`src/rtl/dp_instr_encoder.sv`:
```
// Encodes a data-processing op descriptor into a 32-bit ARM DP word at a sequential address (optional DP_ENC_IMM_ROT_EN adds a rotated-immediate search).
// Latency 1 cycle (up to 16 more with immediate search). The word is held until out_ready, and no new request is taken in the meantime.
module dp_instr_encoder #(
    parameter int                ADDR_W    = 32,
    parameter logic [ADDR_W-1:0] BASE_ADDR = '0
) (
    input  logic              clk,
    input  logic              reset,
    input  logic              in_valid,
    output logic              in_ready,
    input  logic [3:0]        cmd,
    input  logic [3:0]        cond,
    input  logic              s,
    input  logic [3:0]        rn,
    input  logic [3:0]        rd,
    input  logic [3:0]        rm,
    input  logic              imm_sel,
    input  logic [31:0]       imm32,
    input  logic [1:0]        sh,
    input  logic [4:0]        shamt,
    input  logic              addr_clr,
    output logic              out_valid,
    input  logic              out_ready,
    output logic [31:0]       out_instr,
    output logic [ADDR_W-1:0] out_addr,
    output logic              out_err
);

    typedef enum logic [1:0] {IDLE, SEARCH, HOLD} state_t;

    state_t            r_state, w_next;
    logic [31:0]       r_instr;
    logic              r_err;
    logic [ADDR_W-1:0] r_addr;
    logic              w_accept;
    logic              w_out_hs;
    logic              w_direct;
    logic [11:0]       w_src2_in;
    logic              w_search_done;

    // Returns {err, instr}; compare/test ops always set flags and have no destination.
    function automatic logic [32:0] encode(
        input logic [3:0]  f_cond,
        input logic [3:0]  f_cmd,
        input logic        f_s,
        input logic [3:0]  f_rn,
        input logic [3:0]  f_rd,
        input logic        f_imm,
        input logic [11:0] f_src2
    );
        logic       v_s;
        logic [3:0] v_rn;
        logic [3:0] v_rd;
        logic       v_err;
        v_s   = f_s;
        v_rn  = f_rn;
        v_rd  = f_rd;
        v_err = 1'b0;
        case (f_cmd)
            4'b0111, 4'b1110, 4'b1111: v_err = 1'b1;
            4'b1000, 4'b1001, 4'b1010, 4'b1011: begin
                v_s  = 1'b1;
                v_rd = 4'd0;
            end
            4'b1101: v_rn = 4'd0;
            default: ;
        endcase
        if (v_err)
            encode = {1'b1, 32'h0};
        else
            encode = {1'b0, f_cond, 2'b00, f_imm, f_cmd, v_s, v_rn, v_rd, f_src2};
    endfunction

    assign w_accept = in_valid && (r_state == IDLE);
    assign w_out_hs = out_ready && (r_state == HOLD);

`ifdef DP_ENC_IMM_ROT_EN
    logic [3:0]  r_cond;
    logic [3:0]  r_cmd;
    logic        r_s;
    logic [3:0]  r_rn;
    logic [3:0]  r_rd;
    logic [31:0] r_imm32;
    logic [3:0]  r_rot;
    logic [4:0]  w_amt;
    logic [31:0] w_rol;
    logic        w_hit;

    assign w_direct      = !imm_sel;
    assign w_src2_in     = {shamt, sh, 1'b0, rm};
    assign w_amt         = {r_rot, 1'b0};
    assign w_rol         = (r_imm32 << w_amt) | (r_imm32 >> (6'd32 - {1'b0, w_amt}));
    assign w_hit         = (w_rol[31:8] == 24'd0);
    assign w_search_done = w_hit || (r_rot == 4'hF);

    always_ff @(posedge clk or posedge reset) begin
        if (reset) begin
            r_cond  <= 4'd0;
            r_cmd   <= 4'd0;
            r_s     <= 1'b0;
            r_rn    <= 4'd0;
            r_rd    <= 4'd0;
            r_imm32 <= 32'd0;
            r_rot   <= 4'd0;
        end else if (w_accept) begin
            r_cond  <= cond;
            r_cmd   <= cmd;
            r_s     <= s;
            r_rn    <= rn;
            r_rd    <= rd;
            r_imm32 <= imm32;
            r_rot   <= 4'd0;
        end else if (r_state == SEARCH && !w_search_done) begin
            r_rot   <= r_rot + 4'd1;
        end
    end
`else
    logic w_unused_imm_hi;

    assign w_unused_imm_hi = ^imm32[31:12];
    assign w_direct        = 1'b1;
    assign w_src2_in       = imm_sel ? imm32[11:0] : {shamt, sh, 1'b0, rm};
    assign w_search_done   = 1'b1;
`endif

    always_ff @(posedge clk or posedge reset) begin
        if (reset)
            r_state <= IDLE;
        else
            r_state <= w_next;
    end

    always_comb begin
        w_next    = r_state;
        in_ready  = 1'b0;
        out_valid = 1'b0;
        case (r_state)
            IDLE: begin
                in_ready = 1'b1;
                if (in_valid)
                    w_next = w_direct ? HOLD : SEARCH;
            end
            SEARCH: begin
                if (w_search_done)
                    w_next = HOLD;
            end
            HOLD: begin
                out_valid = 1'b1;
                if (out_ready)
                    w_next = IDLE;
            end
            default: w_next = IDLE;
        endcase
    end

    always_ff @(posedge clk or posedge reset) begin
        if (reset) begin
            r_instr <= 32'd0;
            r_err   <= 1'b0;
        end else if (w_accept && w_direct) begin
            {r_err, r_instr} <= encode(cond, cmd, s, rn, rd, imm_sel, w_src2_in);
`ifdef DP_ENC_IMM_ROT_EN
        end else if (r_state == SEARCH && w_hit) begin
            {r_err, r_instr} <= encode(r_cond, r_cmd, r_s, r_rn, r_rd, 1'b1, {r_rot, w_rol[7:0]});
        end else if (r_state == SEARCH && r_rot == 4'hF) begin
            r_err   <= 1'b1;
            r_instr <= 32'd0;
`endif
        end
    end

    // Clear wins over the handshake increment so a clear+pop lands on BASE_ADDR.
    always_ff @(posedge clk or posedge reset) begin
        if (reset)
            r_addr <= BASE_ADDR;
        else if (addr_clr)
            r_addr <= BASE_ADDR;
        else if (w_out_hs)
            r_addr <= r_addr + ADDR_W'(4);
    end

    assign out_instr = r_instr;
    assign out_err   = r_err;
    assign out_addr  = r_addr;

endmodule

```
`config.mk`:
```
export PLATFORM = asap7
export DESIGN_NAME = dp_instr_encoder
export DESIGN_NICKNAME = d
export VERILOG_FILES = /design/src/rtl/dp_instr_encoder.sv
export SDC_FILE = /design/constraint.sdc
export NUM_CORES = 1
export LEC_CHECK = 0
export ABC_CLOCK_PERIOD_IN_PS = 523
export BUFFER_PORTS_ARGS = -buffer_cell BUFx4_ASAP7_75t_R
export CORE_ASPECT_RATIO = 0.7
export CORE_MARGIN = 1.2
export CORE_UTILIZATION = 25
export CORNER = BC
export CTS_BUF_LIST = BUFx2_ASAP7_75t_R BUFx4_ASAP7_75t_R BUFx8_ASAP7_75t_R
export CTS_CLUSTER_DIAMETER = 5
export DETAILED_ROUTE_END_ITERATION = 6
export GPL_ROUTABILITY_DRIVEN = 0
export HOLD_SLACK_MARGIN = 5.0
export SLEW_MARGIN = 20
export SYNTH_ARGS = -nofsm -noshare
export SYNTH_HDL_FRONTEND = slang
export SYNTH_SLANG_ARGS = --single-unit
```
`constraint.sdc`:
```
# times in ps, capacitances in fF
create_clock -name clk -period 523 [get_ports clk]
set_input_delay 104.6 -clock clk [delete_from_list [all_inputs] [get_ports clk]]
set_output_delay 104.6 -clock clk [all_outputs]
set_load 5 [all_outputs]
```
==> results of run 1 <==
-- cells in the final DEF, fill, tap and decap left out --
cell type                  n
OA211x2_ASAP7_75t_R        2
OR4x1_ASAP7_75t_R         14
AO32x1_ASAP7_75t_R         5
AND2x2_ASAP7_75t_R        25
OAI21x1_ASAP7_75t_R       14
AND4x1_ASAP7_75t_R         1
OA21x2_ASAP7_75t_R         3
OR4x2_ASAP7_75t_R          1
NAND2x1_ASAP7_75t_R        9
DFFASRHQNx1_ASAP7_75t_R   62
TIEHIx1_ASAP7_75t_R       62
OR5x1_ASAP7_75t_R          4
OR2x2_ASAP7_75t_R          6
INVx2_ASAP7_75t_R          3
XNOR2x2_ASAP7_75t_R       13
BUFx4_ASAP7_75t_R        117
OR3x1_ASAP7_75t_R         13
TIELOx1_ASAP7_75t_R        4
AND3x1_ASAP7_75t_R        15
INVx1_ASAP7_75t_R         67
NOR2x1_ASAP7_75t_R         3
INVx3_ASAP7_75t_R          1
AO22x1_ASAP7_75t_R        23
AO21x1_ASAP7_75t_R        15
AOI21x1_ASAP7_75t_R        1
BUFx8_ASAP7_75t_R          4
OR3x2_ASAP7_75t_R          1
-- path summary, 6_finish.rpt --
check                                   from      endpoint  slack (ps)
worst min register to register  out_instr[4]  out_instr[4]          47
max in group asynchronous              reset  out_addr[18]         374
worst max-delay path              r_state[1]     out_valid         263
min in group asynchronous              reset  out_instr[5]         110
worst max register to register   out_addr[3]  out_addr[28]         281
worst min-delay path            out_instr[4]  out_instr[4]          47
-- registers in the layout, indices dropped and copies added, names as in the netlist --
name and flops:
out_instr 30, out_err 1, r_state 1, out_addr 30
-- metal layers --
layer / GRT usage / wire length, µm / vias to the layer above
M2: 0.125 / 456 / 1939
M1: - / - / 1304
M4: 0.0302 / 117 / 88
M3: 0.0942 / 478 / 220
M6: 0 / 0 / 0
M5: 0.0273 / 70 / 2
M7: 0 / 0 / -
-- where the power goes --
part           internal (µW)  switching, µW  total (µW)  leakage (µW)
registers                147           7.00         154       0.00657
clock network           77.1           64.9         142       0.00141
logic                   61.4           76.9         138        0.0217
-- logic make-up after synthesis --
group | share of synthesized area
XOR/XNOR | 0.0459
AND/OR/NAND/NOR | 0.185
AO/OA/AOI/OAI | 0.158
buffers and inverters | 0.0911
other | 0.00192
flip-flops | 0.517
-- worst max-delay path: cells and delay by family, from the launching register on --
kind | cells | cell delay [ps]
flip-flops | 1 | 60
buffers and inverters | 2 | 48
-- cell type report --
class                      instances  area (µm²)
fill                             843         115
sequential                        62        23.5
multi-input combinational        168        17.7
timing repair buffer             108        11.0
inverter                          68        2.99
tie                               66        2.89
tap                               82        2.39
clock buffer                      13        1.62
clock inverter                     3       0.190
-- through the flow --
| step | std cells | instance area [µm²] | util | hold WS (ps) | total power [µW] |
|---|---|---|---|---|---|
| after floorplan | 379 | 48.2 | - | 48.1 | 241 |
| after global placement | 554 | 60.5 | 0.341 | 46.5 | 295 |
| after detailed placement | 554 | 60.5 | 0.341 | 46.6 | 296 |
| after CTS | 570 | 62.3 | 0.351 | 46.9 | 439 |
| after global routing | 570 | 62.3 | 0.351 | 48.4 | 450 |
| final | 570 | 62.3 | 0.351 | 46.8 | 434 |
==> reports/qor.log, run 1 <==
INFO  yosys          synth_area_per_cell=0.144µm²
INFO  yosys          ys.warnings.count=1
INFO  cells_and_area insertedDiodeCount=0
INFO  global_route   total_overflow_reported_by_the_global_router=0
INFO  pwr            vdd_ir_drop_max=0.00280V
INFO  detailed_routing remaining_drc_errors=0
INFO  status         outcome=finished, final reports clean
INFO  detailed_routing drt-pass1-iter-count=4
INFO  global_route   grt_max_degree=63
INFO  min_path       timing.hold.worst_path_depth=2
INFO  timing         timing.final.setup_violations=0
INFO  yosys          synth-seq-area-share=0.517
INFO  yosys          yosys-top-cells-count=INVx1_ASAP7_75t_R, DFFASRHQNx1_ASAP7_75t_R, AND2x2_ASAP7_75t_R
INFO  setup_path     crit_path_top_delay_cell=DFFASRHQNx1_ASAP7_75t_R
INFO  timing         timing.max_slew.rel_slack=0.344
INFO  global_route   global_route_usage_sum=0.0555
INFO  setup_path     timing.critical_path.slowest_cell_delay=60ps
INFO  clock_network  cts_num_sinks=62
INFO  yosys          synth_flop_cell=DFFASRHQNx1_ASAP7_75t_R
INFO  global_route   number_of_global_route_vias_before_repair=3420
INFO  floorplanning  design.die.area=253µm²
INFO  floorplanning  core.rowCount=41
INFO  global_route   grt_first_pass_wirelength=1.79mm
INFO  clock_network  clk_pin_slew_worst_paths=16ps
INFO  clock_network  worstSkewPairLatency=47ps
INFO  timing         max_freq=3840MHz
INFO  detailed_routing detail_route.iter0.violations=86
INFO  yosys          synth_async_sr_flop_share=1.00
INFO  timing         finClkSkew=2.94ps
INFO  clock_network  cts_repair_resize_count=0
INFO  cells_and_area final_nets=549
INFO  setup_path     worst_path_class_setup=flop to output port
INFO  setup_path     rr_worst_depth=5
INFO  clock_network  clk_root_buffer_cell=BUFx4_ASAP7_75t_R
INFO  yosys          ys_types=25
INFO  pwr            power_density=6970mW/mm²
INFO  yosys          yosysMostFrequentCell=INVx1_ASAP7_75t_R
INFO  clock_network  post-cts-setup-buffer-count=0
INFO  clock_network  cts_h_tree_depth=3
INFO  cells_and_area flow.area_growth_from_synthesis=37.1%
INFO  setup_path     crit_path_end_kind=output port
INFO  timing         worst-slew-pin-transition=210ps
INFO  clock_network  cts_made_buffers=9
INFO  min_path       min_path_type=flop to flop
INFO  yosys          post_synth_instance_area=45.4µm²
INFO  pwr            cellLeakagePower=0.0297µW
INFO  timing         post-route-min-period=260ps
INFO  floorplanning  die_width=18.5µm
INFO  clock_network  tritoncts=built
INFO  detailed_routing avgRoutedWirePerCell=1.97µm
INFO  timing         final.setup.tns=0ps
INFO  floorplanning  die_height=13.7µm
INFO  clock_network  cts_max_path_buffers=2
INFO  yosys          cell_accounting_for_the_most_synthesized_area=DFFASRHQNx1_ASAP7_75t_R
INFO  setup_path     cells_traversed_along_the_worst_timing_path=INVx1 -> BUFx4
INFO  timing         setup_slack=263ps
INFO  yosys          syn_inst=315
INFO  detailed_routing viasPerCell=6.23
INFO  run            max_cap_viols=0
INFO  floorplanning  top_level_ports=133
INFO  timing         final_cycle_share=0.498
INFO  setup_path     worst_ep_required_time=418ps
INFO  placed_design  dp_hpwl=836µm
INFO  clock_network  holdBufCountCts=0
INFO  yosys          synth.area.top_cells=DFFASRHQNx1_ASAP7_75t_R, AO22x1_ASAP7_75t_R, INVx1_ASAP7_75t_R
INFO  placed_design  numPortBuffers=108
INFO  timing         timing.final.max_slew_violations=0
INFO  setup_path     crit_path_max_fanout=7
INFO  floorplanning  core-area=178µm²
INFO  timing         rsz0062_at_grt=no
INFO  setup_path     cp-start-kind=flop
INFO  placed_design  placement.setup.worst_slack=232ps
INFO  setup_path     critPathArrivalTime=156ps
INFO  detailed_routing route.antenna.remaining_nets=0
INFO  detailed_routing vias=3553
INFO  yosys          yosys.area.top_type_share=0.517
INFO  cells_and_area fraction_of_layout_instances_using_a_drive_strength_above_1=0.361
INFO  timing         report.final.hold_viol_count=0
INFO  detailed_routing detail_route.wirelength=1.12mm
INFO  floorplanning  start_util=0.256
INFO  yosys          synth.ff_latch_count=62
Note: power is estimated with default switching activity, not from simulation.
==> inputs of run 2 (changes only) <==
--- a/config.mk
+++ b/config.mk
@@ -5,7 +5,7 @@
 export SDC_FILE = /design/constraint.sdc
 export NUM_CORES = 1
 export LEC_CHECK = 0
-export ABC_CLOCK_PERIOD_IN_PS = 523
+export ABC_CLOCK_PERIOD_IN_PS = 240
 export BUFFER_PORTS_ARGS = -buffer_cell BUFx4_ASAP7_75t_R
 export CORE_ASPECT_RATIO = 0.7
 export CORE_MARGIN = 1.2
==> constraint.sdc (replaced) <==
# times in ps, capacitances in fF
create_clock -name clk -period 240 [get_ports clk]
set_input_delay 48 -clock clk [delete_from_list [all_inputs] [get_ports clk]]
set_output_delay 48 -clock clk [all_outputs]
set_load 5 [all_outputs]
==> run 2 against run 1 <==
Routed wire length grew 1.8%. Combinational power grew 120%. Die area is the same. Sequential share of layout area shrank 0.51 points. First-iteration DRC count grew 1.2%. Register-to-register slack lost 270 ps. Critical path depth grew 4. Hold slack lost 35 ps. Utilization grew 0.48 points. Worst setup slack lost 250 ps. Critical endpoint is now out_addr[15].
==> reports/qor.log, run 2 (same netlist as run 1, synthesis figures left out) <==
INFO  status         outcome=finished, final reports clean
INFO  clock_network  worstSkewPairLatency=47ps
INFO  timing         timing.max_slew.rel_slack=0.793
INFO  global_route   grt_first_pass_wirelength=1.84mm
INFO  timing         report.final.hold_viol_count=0
INFO  setup_path     crit_path_end_kind=flop
INFO  placed_design  post_dp_cell_area=61.7µm²
INFO  run            max_cap_viols=0
INFO  floorplanning  die_height=13.7µm
INFO  pwr            net_switching_share_of_the_total_power=0.360
INFO  setup_path     cp-start-kind=flop
INFO  detailed_routing viasPerCell=6.17
INFO  timing         timing.final.setup_violations=0
INFO  timing         rsz0062_at_grt=no
INFO  min_path       min_path_type=primary input to flop
INFO  detailed_routing total_m3_wirelength_after_detailed_routing=473µm
INFO  setup_path     crit_path_max_fanout=7
INFO  detailed_routing remaining_drc_errors=0
INFO  pwr            power_report.internal_total=582µW
INFO  timing         timing.final.max_slew_violations=0
INFO  timing         finClkSkew=2.74ps
INFO  clock_network  cts_repair_resize_count=0
INFO  cells_and_area final_nets=561
INFO  placed_design  dp_hpwl=878µm
INFO  pwr            clock_power_share=0.296
INFO  pwr            pwr_total=909µW
INFO  cells_and_area insertedDiodeCount=0
INFO  setup_path     rr_worst_depth=6
INFO  timing         max_freq=4450MHz
INFO  cells_and_area layout.cells.most_common_list=BUFx4_ASAP7_75t_R, INVx1_ASAP7_75t_R, DFFASRHQNx1_ASAP7_75t_R, TIEHIx1_ASAP7_75t_R, AND2x2_ASAP7_75t_R
INFO  timing         final_cycle_share=0.936
INFO  clock_network  cts_made_buffers=9
INFO  cells_and_area final_design_area_no_fill=63.2µm²
INFO  clock_network  clk_root_buffer_cell=BUFx4_ASAP7_75t_R
INFO  global_route   global_route_usage_sum=0.0568
INFO  cells_and_area final_common_cell=BUFx4_ASAP7_75t_R
INFO  timing         final.setup.tns=0ps
INFO  global_route   number_of_global_route_vias_before_repair=3470
INFO  floorplanning  core.rowCount=41
INFO  clock_network  cts_num_sinks=62
INFO  detailed_routing wirelength_m2=503µm
INFO  timing         worst-slew-pin-transition=66.4ps
INFO  clock_network  cts_h_tree_depth=3
INFO  floorplanning  top_level_ports=133
INFO  setup_path     worstSetupStartpoint=out_addr[4]
INFO  pwr            share_seq_of_total_power=0.367
INFO  clock_network  clk_pin_slew_worst_paths=16ps
INFO  placed_design  numPortBuffers=108
INFO  floorplanning  start_util=0.256
INFO  cells_and_area fill_cells=875
INFO  setup_path     critical_path.endpoint=out_addr[15]
INFO  cells_and_area fraction_of_layout_instances_using_a_drive_strength_above_1=0.376
INFO  detailed_routing vias=3593
INFO  floorplanning  die_width=18.5µm
INFO  setup_path     critical_path.reg2reg.startpoint=out_addr[4]
INFO  cells_and_area flow.area_growth_from_synthesis=39.0%
INFO  pwr            netSwitchingPower=327µW
INFO  setup_path     worst_path_class_setup=flop to flop
INFO  setup_path     timing.rr.end=out_addr[15]
INFO  detailed_routing m4RoutedLength=93µm
INFO  clock_network  holdBufCountCts=0
INFO  detailed_routing avgRoutedWirePerCell=1.96µm
INFO  detailed_routing route.antenna.remaining_nets=0
INFO  pwr            power_density=14400mW/mm²
INFO  setup_path     worst_ep_required_time=273ps
INFO  floorplanning  core-area=178µm²
INFO  clock_network  tritoncts=built
INFO  timing         post-route-min-period=225ps
INFO  setup_path     r2r_setup_slack=15ps
INFO  clock_network  cts_max_path_buffers=2
INFO  detailed_routing drt-pass1-iter-count=4
INFO  pwr            p_comb_frac=0.337
INFO  floorplanning  design.die.area=253µm²
INFO  detailed_routing detail_route.iter0.violations=87
INFO  global_route   grt_max_degree=29
INFO  global_route   total_overflow_reported_by_the_global_router=0
INFO  detailed_routing detail_route.wirelength=1.14mm
INFO  pwr            vdd_ir_drop_max=0.00606V
INFO  pwr            cellLeakagePower=0.0309µW
INFO  clock_network  post-cts-setup-buffer-count=0
INFO  setup_path     critPathArrivalTime=257ps
run 2: metal layers:
layer,track usage,vias up,part of all wire
M4,0.0245,78,0.082
M6,0,0,0
M5,0.0260,0,0.061
M3,0.0953,212,0.41
M2,0.136,1975,0.44
M1,-,1328,-
M7,0,-,0
run 2: power groups by stage:
stage / logic, µW / clock network, µW / registers [µW]
after global placement: 307 / 0 / 341
after detailed placement: 308 / 0 / 342
after CTS: 310 / 276 / 335
final: 306 / 269 / 334
after global routing: 321 / 290 / 336
after floorplan: 184 / 0 / 342
run 2: worst min-delay path by stage:
stage	endpoint	cells after the start	from
finish	out_addr[30]	2	addr_clr
global route	out_addr[30]	2	addr_clr
floorplan	out_addr[30]	1	addr_clr
CTS	out_addr[30]	2	addr_clr
global placement	out_instr[4]	2	out_instr[4]
detailed placement	out_instr[4]	2	out_instr[4]
run 2: worst max-delay path: stages, from the launching register on:
cell and delay [ps]:
DFFASRHQNx1_ASAP7_75t_R 49, OR4x2_ASAP7_75t_R 43, OR3x1_ASAP7_75t_R 37, BUFx3_ASAP7_75t_R 23
OR2x2_ASAP7_75t_R 21, XNOR2x2_ASAP7_75t_R 21, AND2x2_ASAP7_75t_R 14
run 2: through the flow:
| step | utilization | hold WS, ps | setup WS [ps] | instances |
|---|---|---|---|---|
| after global routing | 0.356 | 8.34 | 10.7 | 582 |
| after floorplan | - | 42.0 | 19.4 | 379 |
| final | 0.356 | 11.8 | 15.4 | 582 |
| after global placement | 0.347 | 46.7 | 22.0 | 566 |
| after CTS | 0.356 | 10.2 | 16.2 | 582 |
| after detailed placement | 0.347 | 46.5 | 19.5 | 566 |
run 2: layout make-up:
type	instances	area, µm²	area share
Multi-Input combinational cell	168	17.7	0.280
Clock buffer	12	1.24	0.0196
Clock inverter	4	0.262	0.00415
Tap cell	82	2.39	0.0378
Inverter	68	2.99	0.0473
Sequential cell	62	23.5	0.372
Tie cell	66	2.89	0.0457
Timing Repair Buffer	120	12.2	0.193
==> inputs of run 3 (changes only) <==
--- a/config.mk
+++ b/config.mk
@@ -16,6 +16,7 @@
 export DETAILED_ROUTE_END_ITERATION = 6
 export GPL_ROUTABILITY_DRIVEN = 0
 export HOLD_SLACK_MARGIN = 5.0
+export PLACE_DENSITY = 0.49
 export SLEW_MARGIN = 20
 export SYNTH_ARGS = -nofsm -noshare
 export SYNTH_HDL_FRONTEND = slang
==> run 3 against run 2 <==
Sequential share of layout area is 0.077 points higher. Clock power increased by 3%. Critical path depth fell by 1. Non-clock buffer count is 1 lower. Die area unchanged. Cell count shrank 0.17%. Worst setup slack lost 5.5 ps.
==> reports/qor.log, run 3 (same netlist as run 1, synthesis figures left out) <==
INFO  floorplanning  start_util=0.256
INFO  detailed_routing drt-pass1-iter-count=4
INFO  placed_design  dp_hpwl=860µm
INFO  setup_path     worst_path_class_setup=flop to flop
INFO  timing         timing.final.setup_violations=0
INFO  cells_and_area fraction_of_layout_instances_using_a_drive_strength_above_1=0.375
INFO  cells_and_area final_util=0.355
INFO  clock_network  post-cts-setup-buffer-count=0
INFO  timing         finClkSkew=3.73ps
INFO  placed_design  numPortBuffers=108
INFO  detailed_routing detail_route.wirelength=1.14mm
INFO  clock_network  clk_pin_slew_worst_paths=17ps
INFO  setup_path     crit_path_max_fanout=9
INFO  run            max_cap_viols=0
INFO  pwr            power_density=14500mW/mm²
INFO  floorplanning  die_width=18.5µm
INFO  pwr            vdd_ir_drop_max=0.00553V
INFO  global_route   global_route_usage_sum=0.0558
INFO  min_path       worst_hold_path.endpoint=out_addr[30]
INFO  timing         post-route-min-period=230ps
INFO  clock_network  cts_num_sinks=62
INFO  cells_and_area insertedDiodeCount=0
INFO  floorplanning  design.die.area=253µm²
INFO  global_route   total_overflow_reported_by_the_global_router=0
INFO  setup_path     rr_worst_depth=5
INFO  min_path       min_path_type=primary input to flop
INFO  setup_path     r2r_setup_slack=10ps
INFO  clock_network  cts_h_tree_depth=3
INFO  setup_path     crit_path_end_kind=flop
INFO  timing         rsz0062_at_grt=no
INFO  timing         timing.max_slew.rel_slack=0.820
INFO  floorplanning  core-area=178µm²
INFO  cells_and_area final_nets=560
INFO  timing         timing.final.max_slew_violations=0
INFO  setup_path     cp-start-kind=flop
INFO  clock_network  cts_max_path_buffers=2
INFO  min_path       hold_start=addr_clr
INFO  cells_and_area final_common_cell=BUFx4_ASAP7_75t_R
INFO  clock_network  clk_root_buffer_cell=BUFx4_ASAP7_75t_R
INFO  setup_path     worst_ep_required_time=275ps
INFO  detailed_routing vias=3504
INFO  setup_path     timing.rr.end=out_addr[29]
INFO  detailed_routing route.antenna.remaining_nets=0
INFO  setup_path     critPathArrivalTime=266ps
INFO  global_route   number_of_global_route_vias_before_repair=3274
INFO  timing         worst-slew-pin-transition=57.7ps
INFO  pwr            cellLeakagePower=0.0308µW
INFO  timing         final.setup.tns=0ps
INFO  setup_path     critical_path.reg2reg.startpoint=out_addr[4]
INFO  timing         report.final.hold_viol_count=0
INFO  min_path       timing.hold.worst_path_depth=2
INFO  clock_network  holdBufCountCts=0
INFO  floorplanning  core.rowCount=41
INFO  clock_network  tritoncts=built
INFO  floorplanning  top_level_ports=133
INFO  floorplanning  die_height=13.7µm
INFO  detailed_routing remaining_drc_errors=0
INFO  timing         max_freq=4350MHz
INFO  cells_and_area layout.cells.most_common_list=BUFx4_ASAP7_75t_R, INVx1_ASAP7_75t_R, DFFASRHQNx1_ASAP7_75t_R, TIEHIx1_ASAP7_75t_R, AND2x2_ASAP7_75t_R
INFO  cells_and_area flow.area_growth_from_synthesis=38.7%
INFO  cells_and_area fill_cells=920
INFO  status         outcome=finished, final reports clean
INFO  detailed_routing avgRoutedWirePerCell=1.96µm
INFO  global_route   grt_max_degree=32
INFO  clock_network  cts_repair_resize_count=0
INFO  detailed_routing detail_route.iter0.violations=68
INFO  clock_network  cts_made_buffers=9
INFO  detailed_routing viasPerCell=6.03
INFO  clock_network  worstSkewPairLatency=48ps
INFO  timing         final_cycle_share=0.959
INFO  global_route   grt_first_pass_wirelength=1.78mm
run 3: cell count changes in the layout (fill, tap and decap cells not counted), sizes merged:
cell / delta
INV: +3
BUF: -4
run 3: worst max-delay path by stage:
stage,slack [ps],endpoint,startpoint
final,10,out_addr[29],out_addr[4]
after global routing,4,out_addr[29],out_addr[4]
after CTS,10,out_addr[29],out_addr[4]
after detailed placement,12,out_addr[29],out_addr[4]
after global placement,13,out_addr[29],out_addr[4]
after floorplan,19,out_addr[12],r_state[1]
run 3: power by group:
| part | switching [µW] | total [µW] | internal [µW] |
|---|---|---|---|
| combinational | 168 | 305 | 137 |
| sequential | 14.3 | 333 | 319 |
| clock | 168 | 276 | 107 |
| total | 351 | 914 | 563 |
run 3: metal layers:
| layer | global-route usage | up-vias | routed length, µm |
|---|---|---|---|
| M1 | - | 1326 | - |
| M2 | 0.131 | 1902 | 503 |
| M3 | 0.0920 | 196 | 461 |
| M4 | 0.0285 | 78 | 96 |
| M5 | 0.0265 | 2 | 76 |
| M6 | 0 | 0 | 0 |
| M7 | 0 | - | 0 |
run 3: stage by stage:
step | setup WS [ps] | hold slack, ps | total power, µW | std cells | cell area (µm²)
after floorplan | 19.4 | 42.0 | 526 | 379 | 48.2
after detailed placement | 11.9 | 46.3 | 649 | 565 | 61.5
after global placement | 13.3 | 46.6 | 648 | 565 | 61.5
after CTS | 9.63 | 9.15 | 927 | 581 | 63.0
after global routing | 4.15 | 8.51 | 950 | 581 | 63.0
final | 9.86 | 11.4 | 914 | 581 | 63.0
run 3: layout make-up:
cell class | count | area [µm²] | area share
Inverter | 68 | 2.99 | 0.0474
Clock buffer | 9 | 0.919 | 0.0146
Sequential cell | 62 | 23.5 | 0.373
Tap cell | 82 | 2.39 | 0.0379
Tie cell | 66 | 2.89 | 0.0458
Timing Repair Buffer | 119 | 12.0 | 0.191
Multi-Input combinational cell | 168 | 17.7 | 0.281
Clock inverter | 7 | 0.598 | 0.00948
run 3: worst max-delay path: stages (launching register included):
cell                     delay (ps)
DFFASRHQNx1_ASAP7_75t_R          50
OR4x2_ASAP7_75t_R                43
OR3x1_ASAP7_75t_R                42
OR4x1_ASAP7_75t_R                42
OR4x1_ASAP7_75t_R                31
NAND2x1_ASAP7_75t_R               8
